<file path="src/rtl/fetch_pc_unit.sv">
// -----------------------------------------------------------------------------
// fetch_pc_unit
//
// Program counter and fetch control for the single-cycle MIPS datapath. The PC
// addresses a combinational instruction memory, and the returned word comes
// back in the same cycle. The next PC is chosen from the sequential, branch,
// jump and jump-register targets. The unit stops on a halt sentinel, faults on
// a misaligned or out-of-range next PC, and counts PC updates.
//
// Ports
//   clk            rising-edge clock
//   reset          synchronous, active-high reset
//   stall          hold PC and drop any redirect this cycle
//   branch_taken   take PC-relative branch (branch_offset in words)
//   branch_offset  sign-extended 16-bit immediate
//   jump           J/JAL absolute jump using jump_index
//   jump_index     instr[25:0] of the jump
//   jump_reg       JR/JALR jump to jump_reg_addr
//   jump_reg_addr  register target
//   imem_instr     instruction word for imem_addr
//   imem_addr      current PC (combinational)
//   pc_plus4       PC + 4 (combinational)
//   instr          imem_instr while running, otherwise NOP
//   instr_valid    high in RUN
//   halted         high in HALT
//   fault          high in FAULT
//   fault_addr     rejected next PC, captured on fault entry
//   fetch_count    saturating count of PC updates since reset
// -----------------------------------------------------------------------------
module fetch_pc_unit #(
    parameter logic [31:0] RESET_PC   = 32'h0000_0000,
    parameter int unsigned IMEM_BYTES = 1024,
    parameter logic [31:0] HALT_WORD  = 32'hFFFF_FFFF
) (
    input  logic        clk,
    input  logic        reset,
    input  logic        stall,
    input  logic        branch_taken,
    input  logic [31:0] branch_offset,
    input  logic        jump,
    input  logic [25:0] jump_index,
    input  logic        jump_reg,
    input  logic [31:0] jump_reg_addr,
    input  logic [31:0] imem_instr,
    output logic [31:0] imem_addr,
    output logic [31:0] pc_plus4,
    output logic [31:0] instr,
    output logic        instr_valid,
    output logic        halted,
    output logic        fault,
    output logic [31:0] fault_addr,
    output logic [31:0] fetch_count
);

    localparam logic [31:0] IMEM_LIMIT = 32'(IMEM_BYTES);

    typedef enum logic [1:0] {
        ST_RUN   = 2'd0,
        ST_HALT  = 2'd1,
        ST_FAULT = 2'd2
    } state_t;

    state_t      state, state_next;
    logic [31:0] pc, pc_next;
    logic [31:0] fault_addr_next;
    logic [31:0] count_next;

    logic [31:0] seq_target;
    logic [31:0] br_target;
    logic [31:0] j_target;
    logic [31:0] target;
    logic        target_bad;

    // Candidate targets. All arithmetic wraps modulo 2^32.
    assign seq_target = pc + 32'd4;
    assign br_target  = seq_target + {branch_offset[29:0], 2'b00};
    assign j_target   = {seq_target[31:28], jump_index, 2'b00};

    // Redirect priority: jump_reg > jump > branch > sequential.
    always_comb begin
        if (jump_reg)
            target = jump_reg_addr;
        else if (jump)
            target = j_target;
        else if (branch_taken)
            target = br_target;
        else
            target = seq_target;
    end

    // The fault check looks only at the selected candidate. It never feeds
    // back into the selection, so the PC path has no combinational loop.
    assign target_bad = (target[1:0] != 2'b00) || (target >= IMEM_LIMIT);

    always_comb begin
        // NOTE: every variable gets a default before any branch. Otherwise a
        // path that leaves one unassigned would infer a latch.
        state_next      = state;
        pc_next         = pc;
        fault_addr_next = fault_addr;
        count_next      = fetch_count;

        if (state == ST_RUN && !stall) begin
            if (imem_instr == HALT_WORD) begin
                state_next = ST_HALT;
            end else if (target_bad) begin
                state_next      = ST_FAULT;
                fault_addr_next = target;
            end else begin
                pc_next = target;
                if (fetch_count != 32'hFFFF_FFFF)
                    count_next = fetch_count + 32'd1;
            end
        end
        // HALT and FAULT are absorbing: the defaults keep everything frozen.
    end

    // NOTE: sequential state uses non-blocking assignments, so every register
    // samples pre-edge values no matter how the statements are ordered.
    always_ff @(posedge clk) begin
        if (reset) begin
            state       <= ST_RUN;
            pc          <= RESET_PC;
            fault_addr  <= 32'h0000_0000;
            fetch_count <= 32'h0000_0000;
        end else begin
            state       <= state_next;
            pc          <= pc_next;
            fault_addr  <= fault_addr_next;
            fetch_count <= count_next;
        end
    end

    assign imem_addr   = pc;
    assign pc_plus4    = seq_target;
    assign instr_valid = (state == ST_RUN);
    assign halted      = (state == ST_HALT);
    assign fault       = (state == ST_FAULT);
    assign instr       = instr_valid ? imem_instr : 32'h0000_0000;

endmodule

</file>
<file path="config.mk">
export PLATFORM = ihp-sg13g2
export DESIGN_NAME = fetch_pc_unit
export DESIGN_NICKNAME = d
export VERILOG_FILES = /design/src/rtl/fetch_pc_unit.sv
export SDC_FILE = /design/constraint.sdc
export NUM_CORES = 1
export LEC_CHECK = 0
export BUFFER_PORTS_ARGS = -buffer_cell sg13g2_buf_2
export CORE_ASPECT_RATIO = 1.4
export CORE_MARGIN = 24
export CORE_UTILIZATION = 46
export DETAILED_ROUTE_END_ITERATION = 8
export GPL_TIMING_DRIVEN = 0
export PLACE_DENSITY = 0.75
export SYNTH_ARGS = -nofsm -noshare
export SYNTH_HDL_FRONTEND = slang
export SYNTH_SLANG_ARGS = --single-unit
</file>
<file path="constraint.sdc">
create_clock -name clk -period 2.77 [get_ports clk]
set_input_delay 0.277 -clock clk [delete_from_list [all_inputs] [get_ports clk]]
set_output_delay 0.277 -clock clk [all_outputs]
set_load 0.005 [all_outputs]
</file>
Word level (Yosys, flattened, before mapping):

Cells that the tools add are included.

* output and inout bits: 163
* flip-flop bits (word level): 98
* input port bits: 128

* equality and inequality tests: 4
* reduce and logical (&&, ||, !) cells: 10
* muxes and demuxes: 6
* magnitude comparators: 1
* add/sub/neg operators: 3
* bitwise operators: 2

Operators by type and width (number)
* two-way mux 32 bit: 4
* adder 32 x 1 -> 32 bit, second input constant: 1
* adder 32 x 3 -> 32 bit, second input constant: 1
* adder 32 bit: 1
* == test 32 bit, second input constant: 1
* greater-or-equal comparator 32 x 11 -> 1 bit, second input constant: 1
* inequality test 32 bit, second input constant: 1
* AND reduction 3 bit: 2
* two-way mux 2 bit: 2
* AND reduction 4 bit: 1
* nonzero test 2 bit: 2
* == test 2 x 1 -> 1 bit, second input constant: 1
* == test 2 bit, second input constant: 1
* zero test 2 bit: 1
* inverter 1 bit: 2
* AND reduction 2 bit: 1
* logical AND 1 bit: 1
* zero test 1 bit: 1
* logical OR 1 bit: 1

Logic depth before layout (Yosys ltp):

Gate-level depths: netlist of run 1.

* word-level depth: 9
* mapped depth: 23
* mapped depth without buffers: 15

Worst setup path after synthesis of run 1:

OpenSTA, ideal clock, no wires.

* path kind: register -> register
* from: register pc[4], in the netlist imem_addr[4]
* to: register fetch_count[27]
* cell stages (with the launch flop): 21
* arrival time: 2.933 ns
* setup slack: -0.285 ns
* cell sequence: dfrbpq_1 > buf_8 > nand4_1 > buf_4 > buf_8 > buf_2 > nor4_1 > mux2_1 > and4_1 > a221oi_1 > buf_4 > mux2_1 > nor4_1 > and3_1 > and4_1 > nand4_1 > or4_1 > buf_2 > buf_2 > nor3_1 > mux2_1

* word-level cells in the longest chain between the ends: 9

RTL lines
* from (decl): RTL line 64 `logic [31:0] pc, pc_next;`
* from (signal assigned): RTL line 128 `pc <= pc_next;`
* adder 32 x 3 -> 32 bit *: RTL line 75 `assign seq_target = pc + 32'd4;`
* adder 32 bit: RTL line 76 `assign br_target = seq_target + {branch_offset[29:0], 2'b00};`
* two-way mux 32 bit: RTL line 85 `else if (branch_taken)`
* two-way mux 32 bit *: RTL line 83 `else if (jump)`
* two-way mux 32 bit *: RTL line 81 `if (jump_reg)`
* greater-or-equal comparator 32 x 11 -> 1 bit *: RTL line 93 `assign target_bad = (target[1:0] != 2'b00) || (target >= IMEM_LIMIT);`
* logical OR 1 bit *: RTL line 93
* inverter 1 bit (no line) *
* AND reduction 4 bit (no line) *
* to (signal assigned): RTL line 130 `fetch_count <= count_next;`
* to (decl): RTL line 52 `output logic [31:0] fetch_count`

Every way passes the cells marked *; elsewhere a longest branch is shown, timed or not.
A chain may end at the register's enable or synchronous reset.

Final worst setup path of run 1:

* from: register pc[4], in the netlist imem_addr[4]
* to: register fetch_count[22]

Same word-level chain as after synthesis.

==> impl_metrics.py, run 1 <==
metrics = {
    "outcome": {
        "outcome": "finished with violations",
        "violations": "fanout limit, setup timing",
    },
    "route": {
        "drc": 0,
        "dr.pass1.iters": 5,
        "antenna_left": 0,
        "routedWlPerCell_um": 29.96,
        "drt_iter0_drc": 1186,
        "vias": 13920,
        "via_per_inst": 6.329,
        "postRouteWirelength_mm": 65.89,
    },
    "timing": {
        "timing_hold_violations_final": 0,
        "fmax_mhz": 274.2,
        "drv_fanout": 1,
        "layout_setup_ws_ns": -0.8763,
        "maxSlewHeadroom": 0.8224,
        "totalNegativeSetupSlack_ns": -77.54,
        "hold-worst-slack_ns": 0.2207,
        "worst_pin_slew_ns": 0.4452,
        "fin_worst_skew_ns": 0.01117,
        "period_minus_slack_ns": 3.646,
        "setup_viol": 97,
        "slew_violations": 0,
        "grt_setup_unrepaired": "true",
        "timing.final.crit_share": 1.316,
    },
    "power": {
        "pwr-share-seq": 0.494,
        "leakage_nw": 1140,
        "combPwrFrac": 0.162,
        "switchingPower_mw": 0.8467,
        "p_per_area_nw_per_um2": 149.2,
        "p_int_mw": 3.134,
        "switching_share": 0.2127,
        "total_power_mw": 3.981,
        "ir_drop_mv": 4.957,
        "pwr-share-clk": 0.343,
    },
    "critical_path": {
        "cp-start-kind": "flip-flop",
        "critPathRequiredTime_ns": 2.96,
        "ff2ff_path_depth": 27,
        "crit_fanout": 8,
        "worstPathArrival_ns": 3.83,
        "critical_path_class": "reg -> reg",
        "setup.worst_path.end_class": "flip-flop",
    },
    "synthesis": {
        "ys.flop_type": "dfrbpq_1",
        "ys_seq_elements": 98,
        "ys_warn_count": 1,
        "yosysSeqAreaShare": 0.2442,
        "avgSynthCellArea_um2": 12.51,
        "synthCells": 1572,
        "netlist_area_um2": 19660,
        "yosysUniqueCellTypes": 39,
    },
    "final_layout": {
        "drive_gt1_frac": 0.2137,
        "area_growth_pct": 35.71,
        "final_cells": 2199,
        "insertedDiodeCount": 0,
        "final_nets": 2315,
        "utilization": 0.6313,
        "finalInstanceArea_um2": 26680,
    },
    "cts": {
        "clock_latency_ns": 0.31,
        "cts_tree": "done",
        "cts_buffer_depth": 2,
        "clkSinkCount": 98,
        "cts_root_buffer": "buf_8",
        "clk_pin_slew_ns": 0.03,
        "hold_buffers": 0,
        "h-tree-depth": 4,
        "cts-buffers-inserted": 17,
    },
    "floorplan": {
        "die_w_um": 222.7,
        "nWellTaps": 0,
        "std_cell_rows": 64,
        "die_h_um": 292.6,
        "core_area_um2": 42270,
        "dieArea_um2": 65170,
        "start_util": 0.4651,
        "ios": 291,
    },
    "global_route": {
        "grt_max_degree": 17,
        "first_global_vias": 12960,
        "grt_pass1_wl_mm": 94.86,
        "grt.total_usage": 0.1297,
        "grt-ovfl-total": 0,
        "antenna_found_initial": 0,
    },
    "placement": {
        "post-dp-hpwl_mm": 53.62,
        "portBuffers": 259,
        "placed_area_um2": 23760,
        "gp_congestion": 0.6126,
        "dp_cells": 2029,
        "place_ws_ns": -2.023,
    },
    "flow_run": {
        "maxCapViolCount": 0,
    },
    "hold_path": {
        "hp-class": "in -> reg",
        "hold_path_depth": 4,
    },
}
## power groups by stage
stage | logic [mW] | registers [mW] | clock network [mW]
after global placement | 0.533 | 1.98 | 0
after detailed placement | 0.569 | 1.99 | 0
after floorplan | 0.328 | 1.98 | 0
after CTS | 0.624 | 1.97 | 1.40
final | 0.646 | 1.97 | 1.37
after global routing | 0.698 | 1.97 | 1.45
## worst max-delay path: stages, from the launching register on
cell      delay (ns)
dfrbpq_2        0.20
buf_1           0.08
buf_4           0.11
and4_1          0.18
buf_8           0.08
buf_8           0.08
buf_8           0.08
buf_8           0.08
nand4_1         0.19
mux2_1          0.20
a21oi_1         0.08
a221oi_1        0.11
a221oi_1        0.08
buf_4           0.11
buf_8           0.08
a221oi_1        0.15
buf_4           0.14
nand2_1         0.05
a221oi_1        0.16
buf_2           0.13
and4_1          0.14
nand4_1         0.18
or4_1           0.29
buf_8           0.12
buf_16          0.08
buf_16          0.08
nor3_2          0.10
mux2_1          0.18
## worst paths after layout
kind,start,endpoint,slack (ns)
setup / recovery,imem_addr[4],fetch_count[22],-0.88
hold / removal,stall,state[0],0.22
setup reg to reg,imem_addr[4],fetch_count[22],-0.88
hold reg to reg,fault_addr[17],fault_addr[17],0.29
## cells in the final DEF (no fill, tap or decap), drive strengths merged, types with 57 or more instances in the layout
cell type,instances
buf,717
nor2,135
a21oi,120
nand2,106
o21ai,104
inv,101
tiehi,98
dfrbpq,98
and2,85
mux2,72
nor3,65
nand3,61
xnor2,58
nand4,57
## synthesized netlist by cell type (22+ instances only)
| master | number | area (um2) |
|---|---|---|
| dfrbpq_1 | 98 | 4801 |
| and4_1 | 23 | 333.8 |
| and2_1 | 85 | 771.1 |
| nor2_1 | 133 | 965.3 |
| o21ai_1 | 104 | 943.5 |
| nor4_1 | 22 | 239.5 |
| buf_2 | 31 | 281.2 |
| xnor2_1 | 58 | 841.9 |
| nor3_1 | 58 | 526.2 |
| nand3_1 | 61 | 553.4 |
| buf_1 | 139 | 1009 |
| nand4_1 | 57 | 620.5 |
| a21o_1 | 22 | 279.4 |
| a22oi_1 | 32 | 347.2 |
| a221oi_1 | 40 | 580.6 |
| nor2b_1 | 48 | 435.5 |
| a21oi_1 | 119 | 1080 |
| nand2_1 | 105 | 762.0 |
| nand2b_1 | 31 | 281.2 |
| inv_1 | 84 | 457.2 |
| mux2_1 | 72 | 1306 |
## cell type report
cell class	count	area (um2)
flip-flops and latches	98	4815
clock inverters	14	76.20
fillers	2326	15590
repair buffers	507	5069
clock buffers	17	749.3
tie cells	98	711.2
plain buffers	193	2016
multi-input cells	1185	12760
inverters	87	488.1
## logic make-up after synthesis
kind of cell | Yosys count | share of synthesized area
AO/OA/AOI/OAI | 318 | 0.1650
XOR/XNOR | 71 | 0.05242
buffers and inverters | 288 | 0.1191
flip-flops | 98 | 0.2442
multiplexers | 76 | 0.07420
other | 1 | 0.0003692
AND/OR/NAND/NOR | 720 | 0.3447
## registers in the layout, indices dropped and copies added (netlist names)
| name | flops |
|---|---|
| state | 2 |
| fault_addr | 32 |
| fetch_count | 32 |
| imem_addr | 32 |
## layer usage
metal,GRT usage,routed length (um),up-vias
Metal5,0,101,-
Metal4,0.01752,7169,17
Metal3,0.1884,27640,860
Metal2,0.3289,30980,6363
Metal1,-,-,6677
## timing repair
action | CTS | global route
pin swaps | 61 | 50
setup buffers | 114 | 38
setup endpoints to repair | 98 | 98
resized for setup | 136 | 26
(Power assumes the default switching activity.)
==> run 2, diff against run 1 <==
--- a/config.mk
+++ b/config.mk
@@ -5,13 +5,14 @@
 export SDC_FILE = /design/constraint.sdc
 export NUM_CORES = 1
 export LEC_CHECK = 0
+export ABC_AREA = 1
 export BUFFER_PORTS_ARGS = -buffer_cell sg13g2_buf_2
 export CORE_ASPECT_RATIO = 1.4
 export CORE_MARGIN = 24
 export CORE_UTILIZATION = 46
 export DETAILED_ROUTE_END_ITERATION = 8
 export GPL_TIMING_DRIVEN = 0
-export PLACE_DENSITY = 0.75
+export PLACE_DENSITY = 0.79
 export SYNTH_ARGS = -nofsm -noshare
 export SYNTH_HDL_FRONTEND = slang
 export SYNTH_SLANG_ARGS = --single-unit
==> run 2 against run 1 <==
The run still ends with fanout limit, setup timing unresolved. Count of clock-buffer cells in the layout unchanged. Combinational power decreased by 15%. Flip-flop and latch count unchanged. Hold slack got worse by 0.020 ns. Sequential share of layout area increased by 4.4 points. Total power decreased by 2.4%. Critical path depth increased by 19. Design area decreased by 20%. Sequential power about the same. Worst setup slack got worse by 0.72 ns. Routed wire length decreased by 27%. Critical endpoint is now fault_addr[25].
==> impl_metrics.py, run 2 <==
metrics = {
    "synthesis": {
        "avgSynthCellArea_um2": 11.81,
        "yosysSeqAreaShare": 0.3482,
        "post-synth-top-count-cell": "nor2_1",
        "yosys-top-cells-count": "nor2_1 (227), inv_1 (193), nand2_1 (161)",
        "ys.flop_type": "dfrbpq_1",
        "yosysUniqueCellTypes": 34,
        "synth_area_leaders": "dfrbpq_1 (35%), nor2_1 (12%), nand2_1 (8.5%)",
        "yosysTopAreaCell": "dfrbpq_1",
        "ys_seq_elements": 98,
        "ys_warn_count": 1,
        "synthCells": 1167,
        "netlist_area_um2": 13790,
        "synth_top_area_share": 0.3482,
    },
    "global_route": {
        "use_metal3": 0.1733,
        "grt.total_usage": 0.1233,
        "grt_pass1_wl_mm": 66.91,
        "grtUsagemetal4": 0.01159,
        "use_metal2": 0.3232,
        "antenna_found_initial": 0,
        "grt-ovfl-total": 0,
        "grt_most_used_layer": "Metal2",
        "first_global_vias": 9133,
        "grt_max_degree": 17,
    },
    "placement": {
        "place_ws_ns": -2.620,
        "placed_area_um2": 17540,
        "post-dp-hpwl_mm": 36.14,
        "dp_cells": 1591,
        "portBuffers": 284,
        "gp_congestion": 0.6165,
    },
    "timing": {
        "grt_setup_unrepaired": "true",
        "maxSlewHeadroom": 0.8622,
        "fmax_mhz": 229.1,
        "layout_setup_ws_ns": -1.595,
        "drv_fanout": 1,
        "timing_hold_violations_final": 0,
        "period_minus_slack_ns": 4.365,
        "fin_worst_skew_ns": 0.005261,
        "timing.final.crit_share": 1.576,
        "setup_viol": 109,
        "slew_violations": 0,
        "worst_pin_slew_ns": 0.3456,
    },
    "final_layout": {
        "area_growth_pct": 55.22,
        "final_nets": 1917,
        "insertedDiodeCount": 0,
        "utilization": 0.7321,
        "fill_cells": 1373,
        "finalInstanceArea_um2": 21400,
        "layout_commonest_cell": "buf_2",
        "final_cell_mix": "buf_2 (307), inv_1 (197), buf_1 (194), nor2_1 (152), nand2_1 (119)",
        "final_cells": 1801,
        "ff_latch_area_um2": 4810,
        "drive_gt1_frac": 0.3648,
        "multiInputGateArea_um2": 7967,
    },
    "critical_path": {
        "cp-start-kind": "flip-flop",
        "worstPathArrival_ns": 4.54,
        "setup.worst_path.end_class": "flip-flop",
        "critPathRequiredTime_ns": 2.94,
        "crit_fanout": 8,
        "max_stage_delay_ns": 0.20,
        "path_common_cell": "nand3_1",
        "critical_path_class": "reg -> reg",
        "slowest_stage": "dfrbpq_2",
    },
    "route": {
        "routedLengthmetal2_mm": 24.59,
        "dr_wl_metal3_mm": 19.13,
        "postRouteWirelength_mm": 47.89,
        "antenna_left": 0,
        "routedWlPerCell_um": 26.59,
        "wl_metal4_mm": 4.128,
        "via_per_inst": 5.458,
        "vias": 9830,
        "drc": 0,
        "dr.pass1.iters": 5,
        "drt_iter0_drc": 817,
    },
    "cts": {
        "cts-buffers-inserted": 17,
        "clock_latency_ns": 0.30,
        "cts_root_buffer": "buf_8",
        "cts_tree": "done",
        "clk_pin_slew_ns": 0.03,
        "h-tree-depth": 4,
        "hold_buffers": 0,
        "clkSinkCount": 98,
        "cts_buffer_depth": 2,
    },
    "floorplan": {
        "dieArea_um2": 49130,
        "ios": 291,
        "nWellTaps": 0,
        "die_h_um": 252.8,
        "start_util": 0.4716,
        "std_cell_rows": 53,
        "core_area_um2": 29230,
        "die_w_um": 194.3,
    },
    "outcome": {
        "outcome": "finished with violations",
        "violations": "fanout limit, setup timing",
    },
    "flow_run": {
        "maxCapViolCount": 0,
    },
    "power": {
        "leakage_nw": 664.1,
        "ir_drop_mv": 2.973,
        "total_power_mw": 3.886,
        "p_per_area_nw_per_um2": 181.6,
    },
    "hold_path": {
        "hp-class": "in -> reg",
    },
}
-- run 2: changes by cell type after synthesis, moves of 35 or more --
cell / delta
o21ai_1: -67
inv_1: +109
mux2_1: -72
buf_1: -110
nor2b_1: -35
nand4_1: -51
and2_1: -77
nand2_1: +56
nor2_1: +94
-- run 2: critical path: cells and delay by family, from the launching register on --
family        cells  cell delay (ns)
flops             1             0.20
buf+inv          11             1.09
xor+xnor          1             0.11
simple gates     34             2.84
-- run 2: through the flow --
| stage | TNS, ns | hold WS [ns] |
|---|---|---|
| after floorplan | -86.84 | 0.2824 |
| after global placement | -160.97 | 0.2864 |
| after detailed placement | -206.31 | 0.2967 |
| after CTS | -128.92 | 0.1909 |
| after global routing | -187.05 | 0.1957 |
| final | -156.12 | 0.2002 |
-- run 2: per-layer routing --
layer,vias up,part of all wire
Metal5,-,0.00079
Metal2,4431,0.51
Metal1,4882,-
Metal4,6,0.086
Metal3,511,0.40
-- run 2: cells by family after synthesis --
| kind of cell | Yosys count | share of synthesized area |
|---|---|---|
| AOI/OAI and AO/OA | 176 | 0.1221 |
| xor gates and xnor gates | 30 | 0.03158 |
| and+or+nand+nor | 607 | 0.3623 |
| buffers and inverters | 255 | 0.1353 |
| other | 1 | 0.0005264 |
| DFF | 98 | 0.3482 |
-- run 2: power breakdown --
group | switching (mW) | internal, mW
clock network | 0.483 | 0.881
logic | 0.297 | 0.254
registers | 0.0136 | 1.96
total | 0.793 | 3.09
-- run 2: repair_timing --
action / 4_1_cts / 5_1_grt
pin swaps: 75 / 66
gates resized for setup: 181 / 120
setup buffers: 187 / 47
endpoints found under the setup margin: 109 / 110
-- run 2: layout make-up --
class / count / share of cell area
sequential: 98 / 0.2248
clock inverter: 14 / 0.003561
inverter: 204 / 0.05435
multi-input combinational: 813 / 0.3723
clock buffer: 17 / 0.03501
tie: 98 / 0.03323
buffer: 48 / 0.03832
timing repair buffer: 509 / 0.2385
-- run 2: path summary, 6_finish.rpt --
check / startpoint / to / slack [ns] / depth (start not counted)
min: stall / state[0] / 0.20 / 4
max reg2reg: imem_addr[3] / fault_addr[25] / -1.59 / 46
min reg2reg: fault_addr[10] / fault_addr[10] / 0.30 / 2
max: imem_addr[3] / fault_addr[25] / -1.59 / 46
==> run 3, diff against run 2 <==
--- a/config.mk
+++ b/config.mk
@@ -12,6 +12,7 @@
 export CORE_UTILIZATION = 46
 export DETAILED_ROUTE_END_ITERATION = 8
 export GPL_TIMING_DRIVEN = 0
+export MAX_ROUTING_LAYER = Metal4
 export PLACE_DENSITY = 0.79
 export SYNTH_ARGS = -nofsm -noshare
 export SYNTH_HDL_FRONTEND = slang
==> constraint.sdc (replaced) <==
create_clock -name clk -period 2.77 [get_ports clk]
set_input_delay 0.554 -clock clk [delete_from_list [all_inputs] [get_ports clk]]
set_output_delay 0.554 -clock clk [all_outputs]
set_load 0.005 [all_outputs]
==> run 3 against run 2 <==
Highest routed layer is now Metal4. Critical path depth shrank 1. Maximum frequency down 2.8%. Flip-flop and latch count unchanged. Clock power about the same. Critical path type unchanged. Core utilization grew 3.3 points. Clock skew grew 0.0036 ns. Cell count grew 4.2%. First-iteration DRC count grew 15%. Sequential power hardly changed. Routed wire length is 8.1% higher. The flow still finishes with violations (fanout limit, setup timing). Hold slack better by 0.099 ns.
==> impl_metrics.py, run 3 (synthesized netlist as in run 2, its figures left out) <==
metrics = {
    "critical_path": {
        "crit_fanout": 4,
        "worstPathArrival_ns": 4.67,
        "slowest_stage": "nor2b_1",
        "max_stage_delay_ns": 0.20,
        "critical_path_class": "reg -> reg",
        "cp-start-kind": "flip-flop",
        "path_common_cell": "nand3_1",
        "critPathRequiredTime_ns": 2.95,
        "setup.worst_path.end_class": "flip-flop",
    },
    "global_route": {
        "antenna_found_initial": 0,
        "grt.total_usage": 0.1830,
        "first_global_vias": 9783,
        "grt_pass1_wl_mm": 72.53,
        "grt-ovfl-total": 0,
        "grt_max_degree": 17,
    },
    "timing": {
        "fmax_mhz": 222.8,
        "maxSlewHeadroom": 0.8579,
        "setup_viol": 110,
        "timing.final.crit_share": 1.620,
        "layout_setup_ws_ns": -1.718,
        "period_minus_slack_ns": 4.488,
        "slew_violations": 0,
        "grt_setup_unrepaired": "true",
        "hold-worst-slack_ns": 0.2996,
        "drv_fanout": 1,
        "worst_pin_slew_ns": 0.3563,
        "timing_hold_violations_final": 0,
        "fin_worst_skew_ns": 0.008863,
    },
    "cts": {
        "h-tree-depth": 4,
        "clkSinkCount": 98,
        "cts_tree": "done",
        "cts_root_buffer": "buf_8",
        "clk_pin_slew_ns": 0.03,
        "clock_latency_ns": 0.31,
        "cts_buffer_depth": 2,
        "cts-buffers-inserted": 17,
    },
    "route": {
        "drt_iter0_drc": 942,
        "dr.pass1.iters": 5,
        "dr_wl_metal3_mm": 20.47,
        "drc": 0,
        "wl_metal4_mm": 6.398,
        "postRouteWirelength_mm": 51.78,
        "routedLengthmetal2_mm": 24.90,
        "antenna_left": 0,
        "via_per_inst": 5.627,
        "routedWlPerCell_um": 27.58,
        "vias": 10560,
        "highest_layer": "Metal4",
    },
    "power": {
        "leakage_nw": 635.6,
        "ir_drop_mv": 8.661,
        "total_power_mw": 3.933,
        "p_per_area_nw_per_um2": 175.9,
    },
    "final_layout": {
        "final_cells": 1877,
        "final_nets": 1993,
        "insertedDiodeCount": 0,
        "layout_commonest_cell": "buf_2",
        "area_growth_pct": 62.15,
        "final_cell_mix": "buf_2 (296), buf_1 (277), inv_1 (191), nor2_1 (142), nor2_2 (104)",
        "drive_gt1_frac": 0.3692,
    },
    "outcome": {
        "outcome": "finished with violations",
        "violations": "fanout limit, setup timing",
    },
    "floorplan": {
        "die_h_um": 252.8,
        "dieArea_um2": 49130,
        "ios": 291,
        "std_cell_rows": 53,
        "nWellTaps": 0,
        "core_area_um2": 29230,
        "start_util": 0.4716,
        "die_w_um": 194.3,
    },
    "flow_run": {
        "maxCapViolCount": 0,
    },
    "placement": {
        "post-dp-hpwl_mm": 36.45,
        "portBuffers": 284,
        "dp_cells": 1591,
        "gp_congestion": 0.7772,
    },
    "hold_path": {
        "hp-class": "reg -> reg",
    },
}
## run 3: worst paths after layout
kind             startpoint  depth (start not counted)  slack [ns]        endpoint
max reg2reg    imem_addr[3]                         45       -1.72   imem_addr[14]
min          fault_addr[17]                          2        0.30  fault_addr[17]
max            imem_addr[3]                         45       -1.72   imem_addr[14]
min reg2reg  fault_addr[17]                          2        0.30  fault_addr[17]
## run 3: metrics by stage
stage          TNS (ns)    util  area [um2]  setup WS [ns]
6_report        -164.19  0.7648       22360         -1.718
5_1_grt         -188.51  0.7648       22360         -1.925
4_1_cts         -127.79  0.7339       21450         -1.329
3_5_place_dp    -209.67  0.6001       17540         -2.586
3_3_place_gp    -164.49  0.5894       17230         -1.701
2_1_floorplan    -87.74       -       14650        -0.9236
## run 3: report_power, final
part	internal, mW	switching (mW)
Clock	0.881	0.482
Combinational	0.278	0.320
Sequential	1.96	0.0143
## run 3: worst max-delay path, delay by kind of cell, from the launching register on
| family | cells | cell delay (ns) |
|---|---|---|
| buffers and inverters | 14 | 1.17 |
| xor gates and xnor gates | 1 | 0.16 |
| and+or+nand+nor | 28 | 2.60 |
| AOI/OAI and AO/OA | 2 | 0.23 |
| DFF | 1 | 0.19 |
## run 3: layout make-up
class,instances,area [um2]
flip-flops and latches,98,4810
inverters,204,1174
fillers,1247,6877
multi-input cells,813,8123
plain buffers,50,910.8
clock buffers,17,749.3
tie cells,98,711.2
clock inverters,14,76.20
repair buffers,583,5802
## run 3: what timing repair did
item | 4_1_cts | 5_1_grt
hold buffers | 0 | 0
pin swaps | 81 | 79
endpoints found under the setup margin | 112 | 111
resized for setup | 207 | 137
setup buffers | 273 | 50
## run 3: metal layers
| metal | track usage | vias up |
|---|---|---|
| Metal5 | - | - |
| Metal2 | 0.3479 | 4671 |
| Metal4 | 0.01928 | 0 |
| Metal3 | 0.1822 | 845 |
| Metal1 | - | 5046 |
